$ cat src/rtl/mem_arb_pkg.sv
// Shared types and constants for the two-requester BRAM arbiter.
package mem_arb_pkg;

  typedef enum logic [1:0] {
    ST_RR,
    ST_LOCK,
    ST_BREAK
  } arb_state_e;

  localparam int BRAM_ADDR_W = 32;
  localparam int BRAM_DATA_W = 32;
  localparam int BRAM_WE_W   = 4;

  localparam logic ID_M0 = 1'b0;
  localparam logic ID_M1 = 1'b1;

endpackage

$ cat src/rtl/mem_arb_tagpipe.sv
// Read-return tag pipeline: tracks which requester owns each in-flight BRAM read.
module mem_arb_tagpipe #(
  parameter int RD_LAT = 1
) (
  input  logic clk,
  input  logic reset,
  input  logic valid_i,
  input  logic owner_i,
  output logic valid_o,
  output logic owner_o
);

  logic [RD_LAT-1:0] vld_q, vld_d;
  logic [RD_LAT-1:0] own_q, own_d;

  // Shift toward the MSB; the MSB is the stage whose data is on bram_rdata now.
  assign vld_d = (vld_q << 1) | RD_LAT'(valid_i);
  assign own_d = (own_q << 1) | RD_LAT'(owner_i);

  always_ff @(posedge clk or posedge reset) begin
    if (reset) begin
      vld_q <= '0;
      own_q <= '0;
    end else begin
      vld_q <= vld_d;
      own_q <= own_d;
    end
  end

  assign valid_o = vld_q[RD_LAT-1];
  assign owner_o = own_q[RD_LAT-1];

endmodule

$ cat src/rtl/mem_arb.sv
// Two-requester BRAM arbiter: round-robin with an m1 lock that m0 can break
// after LOCK_MAX cycles, plus read-data return routing.
//
//   state    | meaning
//   ST_RR    | round-robin between m0 and m1
//   ST_LOCK  | m1 owns the port back-to-back, m0 held off
//   ST_BREAK | one forced m0 slot after the lock hit LOCK_MAX
module mem_arb
  import mem_arb_pkg::*;
#(
  parameter int ADDR_W   = 12,
  parameter int DATA_W   = 4,
  parameter int RD_LAT   = 1,
  parameter int LOCK_MAX = 64
) (
  input  logic                   clk,
  input  logic                   reset,
  input  logic                   m0_req,
  input  logic                   m0_we,
  input  logic [ADDR_W-1:0]      m0_addr,
  input  logic [DATA_W-1:0]      m0_wdata,
  input  logic                   m1_req,
  input  logic                   m1_we,
  input  logic [ADDR_W-1:0]      m1_addr,
  input  logic [DATA_W-1:0]      m1_wdata,
  input  logic                   m1_lock,
  output logic                   m0_gnt,
  output logic                   m1_gnt,
  output logic                   m0_rvalid,
  output logic                   m1_rvalid,
  output logic [DATA_W-1:0]      m0_rdata,
  output logic [DATA_W-1:0]      m1_rdata,
  output logic                   bram_en,
  output logic [BRAM_WE_W-1:0]   bram_web,
  output logic [BRAM_ADDR_W-1:0] bram_addr,
  output logic [BRAM_DATA_W-1:0] bram_wdata,
  input  logic [BRAM_DATA_W-1:0] bram_rdata,
  output logic                   lock_forced
);

  localparam int CNT_W = $clog2(LOCK_MAX + 1);
  localparam logic [CNT_W-1:0] CNT_LIM = CNT_W'(LOCK_MAX - 1);

  arb_state_e       state_q, state_d;
  logic             last_q, last_d;
  logic [CNT_W-1:0] cnt_q, cnt_d;
  logic             forced_q, forced_d;
  logic             sel_m1;

  always_ff @(posedge clk or posedge reset) begin
    if (reset) begin
      state_q  <= ST_RR;
      last_q   <= ID_M1;
      cnt_q    <= '0;
      forced_q <= 1'b0;
    end else begin
      state_q  <= state_d;
      last_q   <= last_d;
      cnt_q    <= cnt_d;
      forced_q <= forced_d;
    end
  end

  // The cycle that acquires the lock counts as the first held cycle.
  always_comb begin
    state_d  = state_q;
    cnt_d    = cnt_q;
    forced_d = 1'b0;
    sel_m1   = 1'b0;
    unique case (state_q)
      ST_RR: begin
        sel_m1 = (m0_req && m1_req) ? (last_q == ID_M0) : m1_req;
        if (sel_m1 && m1_lock) begin
          state_d = ST_LOCK;
          cnt_d   = CNT_W'(1);
        end
      end
      ST_LOCK: begin
        sel_m1 = 1'b1;
        if (!m1_lock) begin
          state_d = ST_RR;
          cnt_d   = '0;
        end else if (cnt_q == CNT_LIM) begin
          if (m0_req) begin
            state_d  = ST_BREAK;
            cnt_d    = '0;
            forced_d = 1'b1;
          end
        end else begin
          cnt_d = cnt_q + CNT_W'(1);
        end
      end
      ST_BREAK: begin
        sel_m1  = !m0_req;
        state_d = m1_lock ? ST_LOCK : ST_RR;
        cnt_d   = '0;
      end
      default: state_d = ST_RR;
    endcase
  end

  logic              gnt_any, g_we;
  logic [ADDR_W-1:0] g_addr;
  logic [DATA_W-1:0] g_wdata;

  assign m0_gnt  = m0_req & ~sel_m1 & ~reset;
  assign m1_gnt  = m1_req &  sel_m1 & ~reset;
  assign gnt_any = m0_gnt | m1_gnt;
  assign last_d  = gnt_any ? m1_gnt : last_q;

  assign g_we    = gnt_any & (m1_gnt ? m1_we : m0_we);
  assign g_addr  = m1_gnt ? m1_addr  : m0_addr;
  assign g_wdata = m1_gnt ? m1_wdata : m0_wdata;

  assign bram_en     = gnt_any;
  assign bram_web    = {{(BRAM_WE_W-1){1'b0}}, g_we};
  assign bram_addr   = gnt_any ? BRAM_ADDR_W'(g_addr) : '0;
  assign bram_wdata  = g_we ? BRAM_DATA_W'(g_wdata) : '0;
  assign lock_forced = forced_q;

  logic rd_vld, rd_own;

  mem_arb_tagpipe #(.RD_LAT(RD_LAT)) u_tagpipe (
    .clk     (clk),
    .reset   (reset),
    .valid_i (gnt_any & ~g_we),
    .owner_i (m1_gnt),
    .valid_o (rd_vld),
    .owner_o (rd_own)
  );

  assign m0_rvalid = rd_vld & (rd_own == ID_M0);
  assign m1_rvalid = rd_vld & (rd_own == ID_M1);
  assign m0_rdata  = m0_rvalid ? bram_rdata[DATA_W-1:0] : '0;
  assign m1_rdata  = m1_rvalid ? bram_rdata[DATA_W-1:0] : '0;

  logic unused_rdata_hi;
  assign unused_rdata_hi = ^bram_rdata[BRAM_DATA_W-1:DATA_W];

endmodule

$ cat config.mk
export PLATFORM = asap7
export DESIGN_NAME = mem_arb
export DESIGN_NICKNAME = d
export VERILOG_FILES = /design/src/rtl/mem_arb_pkg.sv /design/src/rtl/mem_arb_tagpipe.sv /design/src/rtl/mem_arb.sv
export SDC_FILE = /design/constraint.sdc
export NUM_CORES = 1
export LEC_CHECK = 0
export ABC_AREA = 0
export ABC_CLOCK_PERIOD_IN_PS = 500
export BUFFER_PORTS_ARGS = -buffer_cell BUFx3_ASAP7_75t_R
export CAP_MARGIN = 30
export CORE_MARGIN = 2
export CORE_UTILIZATION = 36
export CORNER = TC
export DETAILED_ROUTE_END_ITERATION = 10
export PLACE_DENSITY_LB_ADDON = 0.2
export SYNTH_ARGS = -nofsm -noshare
export SYNTH_HDL_FRONTEND = slang
export SYNTH_SLANG_ARGS = --single-unit
export TNS_END_PERCENT = 30
$ cat constraint.sdc
# times in ps, capacitances in fF
create_clock -name clk -period 500 [get_ports clk]
set_input_delay 150 -clock clk [delete_from_list [all_inputs] [get_ports clk]]
set_output_delay 150 -clock clk [all_outputs]
set_load 1 [all_outputs]
---- After elaboration in Yosys (flattened, before gate mapping) ----
Index checks and enable logic that the tools add are counted.
cells by class
  bitwise operators ....................... 14
  mux-type cells .......................... 24
  equality and inequality tests ........... 7
  reduce and logical (&&, ||, !) cells .... 7
  add/sub/neg operators ................... 1
operator list
  kind                                                              number
  7-bit two-way mux                                                 4
  12-bit two-way mux                                                2
  7-bit one-hot mux with 3 select lines                             1
  4-bit two-way mux                                                 4
  1-bit AND                                                         8
  2-bit two-way mux                                                 4
  7-bit by 1-bit adder with 7-bit output (second input constant)    1
  7-bit by 6-bit == test with 1-bit output (second input constant)  1
  1-bit two-way mux                                                 7
  3-bit inequality test (second input constant)                     2
  2-bit one-hot mux with 3 select lines                             1
  3-bit AND reduction                                               2
  1-bit inverter                                                    5
  4-bit inequality test (second input constant)                     1
  1-bit one-hot mux with 3 select lines                             1
  3-bit nonzero test                                                1
  2-bit by 1-bit == test with 1-bit output (second input constant)  1
  2-bit == test (second input constant)                             1
  1-bit logical AND                                                 2
  2-bit logical NOT                                                 1
  2-bit inequality test (second input constant)                     1
  1-bit logical NOT                                                 1
  1-bit bitwise OR                                                  1
word-level totals
  register bits ........................... 13
  logic and storage cells ................. 59
  input port bits ......................... 71

---- Depth between registers and ports, before layout ----
Gate-level depths: netlist of run 1.
  depth in word-level cells ............... 10
  depth in mapped cells ................... 8
  gate-level depth less buffers ........... 6

---- By module ----
Synthesis of run 1 repeated with hierarchy kept, for this count alone.
unflattened totals
  cells, all modules ...................... 207
  area total of the unflattened synthesis .. 21.228 um^2
modules (own cells, without submodules)
  module           cells an instance  times used  area each (um^2)  sequential area each (um^2)
  mem_arb          201                1           20.208            4.170
  mem_arb_tagpipe  6                  1           1.021             0.758

---- Worst setup path after synthesis of run 1 ----
Ideal clock, no wire load.
  path kind ............................... input port to output port
  start ................................... input port reset
  end ..................................... output port bram_addr[10]
  path slack .............................. -10.2 ps
  cell stages on the path ................. 7
  required time ........................... 350.0 ps
  data arrival time ....................... 360.2 ps
  buffers on the path ..................... 1
  path through ............................ INVx1 -> AND2x2 -> OAI21x1 -> INVx1 -> BUFx2 -> AND2x2 -> OA21x2
on the way
  word-level cells in the longest chain between the ends .. 4
ends and longest elaborated chain
  element                                                 RTL line                        text
  start, declared                                         mem_arb.sv:17                   input logic reset,
  1-bit inverter (*)                                      mem_arb.sv:107                  assign m1_gnt = m1_req & sel_m1 & ~reset;
  1-bit AND (*)                                           mem_arb.sv:107
  net m1_gnt                                              mem_arb.sv:28                   output logic m1_gnt,
  12-bit two-way mux or 1-bit bitwise OR (tied branches)  mem_arb.sv:112, mem_arb.sv:108
  12-bit two-way mux (*)                                  mem_arb.sv:117                  assign bram_addr = gnt_any ? BRAM_ADDR_W'(g_addr) : '0;
  end, declared                                           mem_arb.sv:35                   output logic [BRAM_ADDR_W-1:0] bram_addr,
Mark *: on every way through the listed nets, which the timed path passes. The rest lies on a longest branch.

---- Worst setup path after layout of run 1 ----
  start ................................... input port m0_req
  end ..................................... output port bram_wdata[2]
on the way
  word-level cells in the longest chain between the ends .. 9
ends and longest elaborated chain
  element                                RTL line        text
  start, declared                        mem_arb.sv:18   input logic m0_req,
  1-bit logical AND                      mem_arb.sv:72   sel_m1 = (m0_req && m1_req) ? (last_q == ID_M0) : m1_req;
  1-bit two-way mux                      mem_arb.sv:72
  1-bit one-hot mux with 3 select lines  mem_arb.sv:70   unique case (state_q)
  1-bit inverter                         mem_arb.sv:106  assign m0_gnt = m0_req & ~sel_m1 & ~reset;
  1-bit AND (2 in series)                mem_arb.sv:106
  1-bit bitwise OR                       mem_arb.sv:108  assign gnt_any = m0_gnt | m1_gnt;
  1-bit AND                              mem_arb.sv:111  assign g_we = gnt_any & (m1_gnt ? m1_we : m0_we);
  4-bit two-way mux (*)                  mem_arb.sv:118  assign bram_wdata = g_we ? BRAM_DATA_W'(g_wdata) : '0;
  end, declared                          mem_arb.sv:36   output logic [BRAM_DATA_W-1:0] bram_wdata,
Every way passes the cells marked *; elsewhere a longest branch is shown, timed or not.

==> results of run 1 <==
==> area by class of cell <==
| class | instances | area share (%) |
|---|---|---|
| tap | 54 | 5.48 |
| clock buffer | 4 | 1.01 |
| tie | 64 | 9.74 |
| inverter | 18 | 2.79 |
| multi-input combinational | 114 | 38.2 |
| timing repair buffer | 83 | 25.7 |
| sequential | 13 | 17.1 |
==> cell usage in the layout (no fill, tap or decap), types with 2 or more instances in the layout <==
cell         instances
DFFASRHQNx1         13
AOI21x1              2
OR3x1                2
OA211x2             10
AND2x2              41
OAI21x1              5
BUFx2                4
NOR2x1               2
TIEHIx1             13
OR2x2                2
AO21x1               6
INVx1               17
TIELOx1             51
OA21x2              16
BUFx3               81
AND3x1              13
OR4x1                3
NAND2x1              7
BUFx6f               2
==> routing by layer <==
metal / global-route usage, % / vias to the layer above
M7: 0 / -
M4: 3.49 / 69
M5: 4.04 / 0
M3: 8.60 / 149
M1: - / 733
M6: 0 / 0
M2: 11.1 / 848
==> kinds of logic after synthesis <==
| logic type | after synthesis |
|---|---|
| AO/OA/AOI/OAI | 41 |
| buffers and inverters | 78 |
| flip-flops | 13 |
| other | 2 |
| AND/OR/NAND/NOR | 73 |
==> worst paths after layout <==
| path | from | to | depth (start not counted) | slack, ps |
|---|---|---|---|---|
| min in group asynchronous | reset | state_q[0] | 3 | 121 |
| min | cnt_q[4] | cnt_q[4] | 1 | 62 |
| max in group asynchronous | reset | last_q | 3 | 351 |
| min reg2reg | cnt_q[4] | cnt_q[4] | 1 | 62 |
| max | m0_req | bram_wdata[2] | 9 | 12 |
| max reg2reg | cnt_q[0] | cnt_q[4] | 5 | 193 |
==> flip-flops by register name, indices dropped and copies added (netlist names) <==
| signal | count |
|---|---|
| last_q | 1 |
| u_tagpipe.owner_o | 1 |
| state_q | 2 |
| cnt_q | 7 |
| u_tagpipe.valid_o | 1 |
| lock_forced | 1 |
==> metrics by stage <==
| step | util, % | cell area, sq um | worst slack, ps | cells | hold slack [ps] |
|---|---|---|---|---|---|
| after detailed placement | 50.9 | 28.2 | 3.04 | 344 | 63.9 |
| after floorplan | - | 24.0 | 17.5 | 269 | 59.3 |
| after global routing | 51.8 | 28.8 | 5.49 | 350 | 65.5 |
| after CTS | 51.4 | 28.5 | 2.75 | 348 | 62.8 |
| after global placement | 50.9 | 28.2 | 2.89 | 344 | 63.5 |
| final | 51.8 | 28.8 | 11.7 | 350 | 61.9 |
==> timing repair <==
action / 4_1_cts / 5_1_grt
setup buffers: 0 / 2
endpoints found under the hold margin: 0 / 0
hold buffers: 0 / 0
endpoints found under the setup margin: 0 / 4
==> worst max-delay path: stages <==
cell and delay (ps):
BUFx3 15, INVx1 14, AND2x2 26, OAI21x1 15, BUFx6f 22, BUFx3 24
AND2x2 22, OA211x2 30, BUFx3 19
==> power breakdown <==
group          internal (W)  switching (W)   total, W  leakage, nW
Combinational     0.0000334      0.0000268  0.0000602         23.0
Clock            0.00000812      0.0000101  0.0000182        0.273
Sequential        0.0000267     0.00000656  0.0000333         1.98
==> results by group, run 1 <==
Logic synthesis
  • Ys flop type: DFFASRHQNx1
  • Post-synth cell types: 24
  • Fraction of registers with async set/reset: 100%
  • Count leader, synth: BUFx2
  • Post-Syn Area: ~21 sq um
  • Synth warnings: 1
  • Synth area leader: DFFASRHQNx1
  • Sequential fraction of the synthesis area: 23.2%
  • Flops & latches, synth: 13
  • Post-synthesis compound-gate area fraction: between 20% and 30%
  • Largest cells by area after synthesis: DFFASRHQNx1, BUFx2, AND2x2, OA21x2, OA211x2
  • Top cell type's share of synthesized area: a little under a quarter
  • Syn_area_per_cell: between 0.1 and 0.15 sq um
  • Syn Inst Count: 207
  • Xor-xnor portion of the synthesized cell area: 0%
  • Adder and majority gate portion of the synthesized area: 0%
  • Most common library cells after synthesis: BUFx2, AND2x2, INVx1, OA21x2
  • Largest family of logic cells by synthesized area: simple AND/OR/NAND/NOR gates
  • Post-synthesis simple-gate area fraction: 30.7%

Detailed routing
  • Wire length on M4: slightly below 90 um
  • Drt total wl: between 600 and 700 um
  • Top layer in use: M5
  • Per-cell routed wire length: 1.79 um
  • DR vias/cell: around 5.1
  • ANT nets after route: 0
  • Via Count: between 1500 and 2000
  • Number of detailed-route iterations in the first pass: 2
  • M3 WL post-DR: between 200 and 250 um
  • Initial DRC Count: 60
  • DRC violations left: 0
  • M2 wire length: roughly 230 um

Floorplan
  • Die W: about 12 um
  • Starting Density: 38.3%
  • Die area: 136 sq um
  • Core ar.: roughly 56 sq um
  • Die Height: roughly 12 um
  • I/O pins: approximately 150
  • Row count: 27

Status
  • Status: complete, no violations

Global routing
  • Largest net degree at the start of global routing: 12
  • Total Routing Usage GR: about 5.4%
  • First-pass GRT wire length: ~940 um
  • Vias in the first global route: ~1700
  • Total grt overflow: 0

Timing
  • Final Skew: between 3 and 4 ps
  • Tightest Pin Transition: approximately 73 ps
  • Final period util: between 90% and 100%
  • Setup TNS: 0 ps
  • Unrepaired setup endpoints after global routing: false
  • Endpoints failing setup: 0
  • Rel. slew slack: around 77%
  • Fin. Hold Viols: 0
  • Period minus WS final: about 490 ps
  • Slew Viols, Final: 0
  • Highest clock rate: 2050 MHz

Layout
  • Share of cells above drive strength 1: a little over half
  • ANT cells: 0
  • Area grow syn2layout: 35.3%
  • Fillcell total: roughly 340
  • Nets: roughly 370
  • Storage cell area: 4.93 sq um
  • Multi-input logic area: 11.0 sq um

Clock network
  • Clock sink count: 13
  • Clock buffer count from CTS: 3
  • Worst-path clk slew: approximately 23 ps
  • H-Tree Depth: 1
  • Clock root buffer: BUFx2
  • Maximum buffer depth of the clock tree: 2
  • Clock latency on the worst-skew pair: around 42 ps
  • CTS tree: built
  • Post-CTS sizing: 0

Power and ir drop
  • Leak: 25.2 nW
  • Worst VDD drop: roughly 970 uV
  • Pwr/cell area: ~3900 mW/mm^2
  • Overall power: 0.000112 W

Place
  • Port bufs: 73
  • Final RePlAce weighted congestion: between 0.5 and 0.6
  • DP Wirelength: around 560 um

Run
  • Max Cap Viol: 0

Setup path
  • Worst EP required: 350 ps
  • Worst setup SP type: input port
  • Type of element capturing the critical path: output pin
  • Crit path DAT: 338 ps
  • CP max FO: 9
  • Worst Setup Path Type: input port to output pin

Hold path
  • Tightest Hold Check Type: flip-flop to flip-flop
No activity file was read; power rests on OpenSTA's default activity.
==> run 2: changes to the inputs <==
--- a/config.mk
+++ b/config.mk
@@ -7,12 +7,12 @@
 export LEC_CHECK = 0
 export ABC_AREA = 0
 export ABC_CLOCK_PERIOD_IN_PS = 500
-export BUFFER_PORTS_ARGS = -buffer_cell BUFx3_ASAP7_75t_R
 export CAP_MARGIN = 30
 export CORE_MARGIN = 2
-export CORE_UTILIZATION = 36
+export CORE_UTILIZATION = 55
 export CORNER = TC
 export DETAILED_ROUTE_END_ITERATION = 10
+export DONT_BUFFER_PORTS = 1
 export PLACE_DENSITY_LB_ADDON = 0.2
 export SYNTH_ARGS = -nofsm -noshare
 export SYNTH_HDL_FRONTEND = slang
==> run 2 against run 1 <==
Net effect: cell count down 26%; total power down 16%; combinational power down 28%; non-clock buffer count down 80; clock power about the same; sequential power about the same; wire length down 11%; die area down 24%; register-to-register slack better by 4 ps.
==> results by group, run 2 (synthesized netlist as in run 1, its figures left out) <==
Status
  • Status: complete, no violations

Floorplan
  • Starting Density: between 50% and 60%
  • Die area: between 100 and 150 sq um
  • I/O pins: around 150
  • Core ar.: between 30 and 40 sq um
  • Die Height: 10.2 um
  • Die W: around 10 um
  • Row count: 22

Detailed routing
  • Wire length on M4: about 110 um
  • M2 wire length: about 170 um
  • Drt total wl: ~560 um
  • ANT nets after route: 0
  • Initial DRC Count: 31
  • Number of detailed-route iterations in the first pass: 2
  • Via Count: approximately 1500
  • DRC violations left: 0
  • DR vias/cell: 5.94
  • Per-cell routed wire length: ~2.1 um
  • M3 WL post-DR: between 200 and 250 um

Power and ir drop
  • Worst VDD drop: 1210 uV
  • Sw frac: around 42%
  • Combinational share of power: around 46%
  • NetSw: roughly 0.000040 W
  • Sequential power share: about a third
  • Pint: 0.0000545 W
  • Pwr/cell area: about 4400 mW/mm^2
  • Clk pwr share: 19.0%
  • Leak: around 15 nW

Setup path
  • Cells along the critical path: INVx1 > AND2x2 > OAI21x1 > INVx2 > AND2x2 > OA211x2
  • Worst EP required: 350 ps
  • Crit path DAT: around 320 ps
  • Most frequent CP cell: AND2x2
  • Worst Setup Path Type: input port to output pin
  • Worst flop-to-flop path endpoint: cnt_q[3]
  • Largest delay share family, worst path: compound AO/OA/AOI/OAI gates
  • FF-to-FF setup slack: a little under 200 ps
  • Type of element capturing the critical path: output pin
  • Worst reg2reg path depth: 5
  • Crit-path slowest cell: INVx2
  • Launch point of the worst reg-to-reg path: cnt_q[0]
  • CP max FO: 18
  • CP bufs+invs: 2
  • Worst setup SP type: input port
  • Crit-path max cell delay: 36 ps

Global routing
  • Largest net degree at the start of global routing: 20
  • Total Routing Usage GR: under 10%
  • Vias in the first global route: 1483
  • First-pass GRT wire length: about 780 um
  • Total grt overflow: 0

Place
  • Port bufs: 0
  • DP Wirelength: 503 um
  • Final RePlAce weighted congestion: between 0.5 and 0.6

Clock network
  • Post-CTS sizing: 0
  • Clock latency on the worst-skew pair: between 40 and 50 ps
  • H-Tree Depth: 1
  • Maximum buffer depth of the clock tree: 2
  • Clock root buffer: BUFx2
  • Hold buffers post-CTS: 0
  • CTS tree: built
  • Post-CTS Setup Bufs: 0
  • Clock buffer count from CTS: 3
  • Clock sink count: 13
  • Worst-path clk slew: roughly 23 ps

Layout
  • Largest Register: cnt_q
  • Share of cells above drive strength 1: a little under two fifths
  • Commonest non-fill, non-tap cell in the layout: TIELOx1
  • Largest register FFs: 7
  • ANT cells: 0
  • Area grow syn2layout: 0.549%
  • Commonest non-fill, non-tap cells in the layout: TIELOx1, AND2x2, INVx1, OA21x2
  • Largest regs: cnt_q x7, state_q x2
  • Nets: 288

Hold path
  • WHS Path Cells: 1
  • HP Start: cnt_q[4]
  • Worst Hold End: cnt_q[4]
  • Tightest Hold Check Type: flip-flop to flip-flop

Timing
  • Endpoints failing setup: 0
  • Highest clock rate: around 2100 MHz
  • Tightest Pin Transition: around 70 ps
  • Setup TNS: 0 ps
  • Final period util: 93.2%
  • Period minus WS final: between 400 and 500 ps
  • Final hold slack: just over 60 ps
  • Final Skew: 2.77 ps
  • Rel. slew slack: between 70 and 80%
  • Unrepaired setup endpoints after global routing: false
  • Fin. Hold Viols: 0
  • Slew Viols, Final: 0

Run
  • Max Cap Viol: 0
-- run 2: area by class of cell --
| type | instances | area, sq um |
|---|---|---|
| Clock buffer | 4 | 0.292 |
| Multi-Input combinational cell | 114 | 11.0 |
| Inverter | 18 | 0.816 |
| Tie cell | 64 | 2.80 |
| Fill cell | 232 | 15.2 |
| Timing Repair Buffer | 3 | 0.262 |
| Sequential cell | 13 | 4.93 |
| Tap cell | 44 | 1.28 |
-- run 2: per-layer routing --
layer  vias to the layer above  share of wire, %  GRT usage, %
M7                           -                 0             0
M6                           0                 0             0
M5                           0                12          4.95
M4                          61                19          5.01
M3                         173                38          10.2
M2                         737                30          10.3
M1                         573                 -             -
-- run 2: worst max-delay path by stage --
stage | depth (start not counted) | start | to
2_1_floorplan | 8 | m0_req | bram_addr[10]
3_3_place_gp | 6 | m0_req | bram_wdata[2]
3_5_place_dp | 6 | m0_req | bram_wdata[2]
4_1_cts | 6 | m0_req | bram_wdata[2]
5_1_grt | 6 | state_q[0] | bram_wdata[2]
6_report | 6 | m0_req | bram_wdata[2]
-- run 2: metrics by stage --
step | utilization [%] | worst slack [ps] | area (sq um) | std cells | power [W]
6_report | 58.4 | 33.9 | 21.4 | 260 | 0.0000943
5_1_grt | 58.4 | 22.8 | 21.4 | 260 | 0.0000991
4_1_cts | 58.4 | 8.40 | 21.3 | 260 | 0.0000944
3_5_place_dp | 57.6 | 8.46 | 21.1 | 256 | 0.0000766
3_3_place_gp | 57.6 | 12.8 | 21.1 | 256 | 0.0000755
2_1_floorplan | - | 17.5 | 24.0 | 269 | 0.0000825
-- run 2: power by group through the flow --
| stage | clock [W] | combinational (W) | sequential [W] |
|---|---|---|---|
| floorplan | 0 | 0.0000508 | 0.0000317 |
| global route | 0.0000196 | 0.0000460 | 0.0000336 |
| global placement | 0 | 0.0000419 | 0.0000336 |
| detailed placement | 0 | 0.0000427 | 0.0000339 |
| CTS | 0.0000184 | 0.0000428 | 0.0000332 |
| finish | 0.0000179 | 0.0000431 | 0.0000333 |
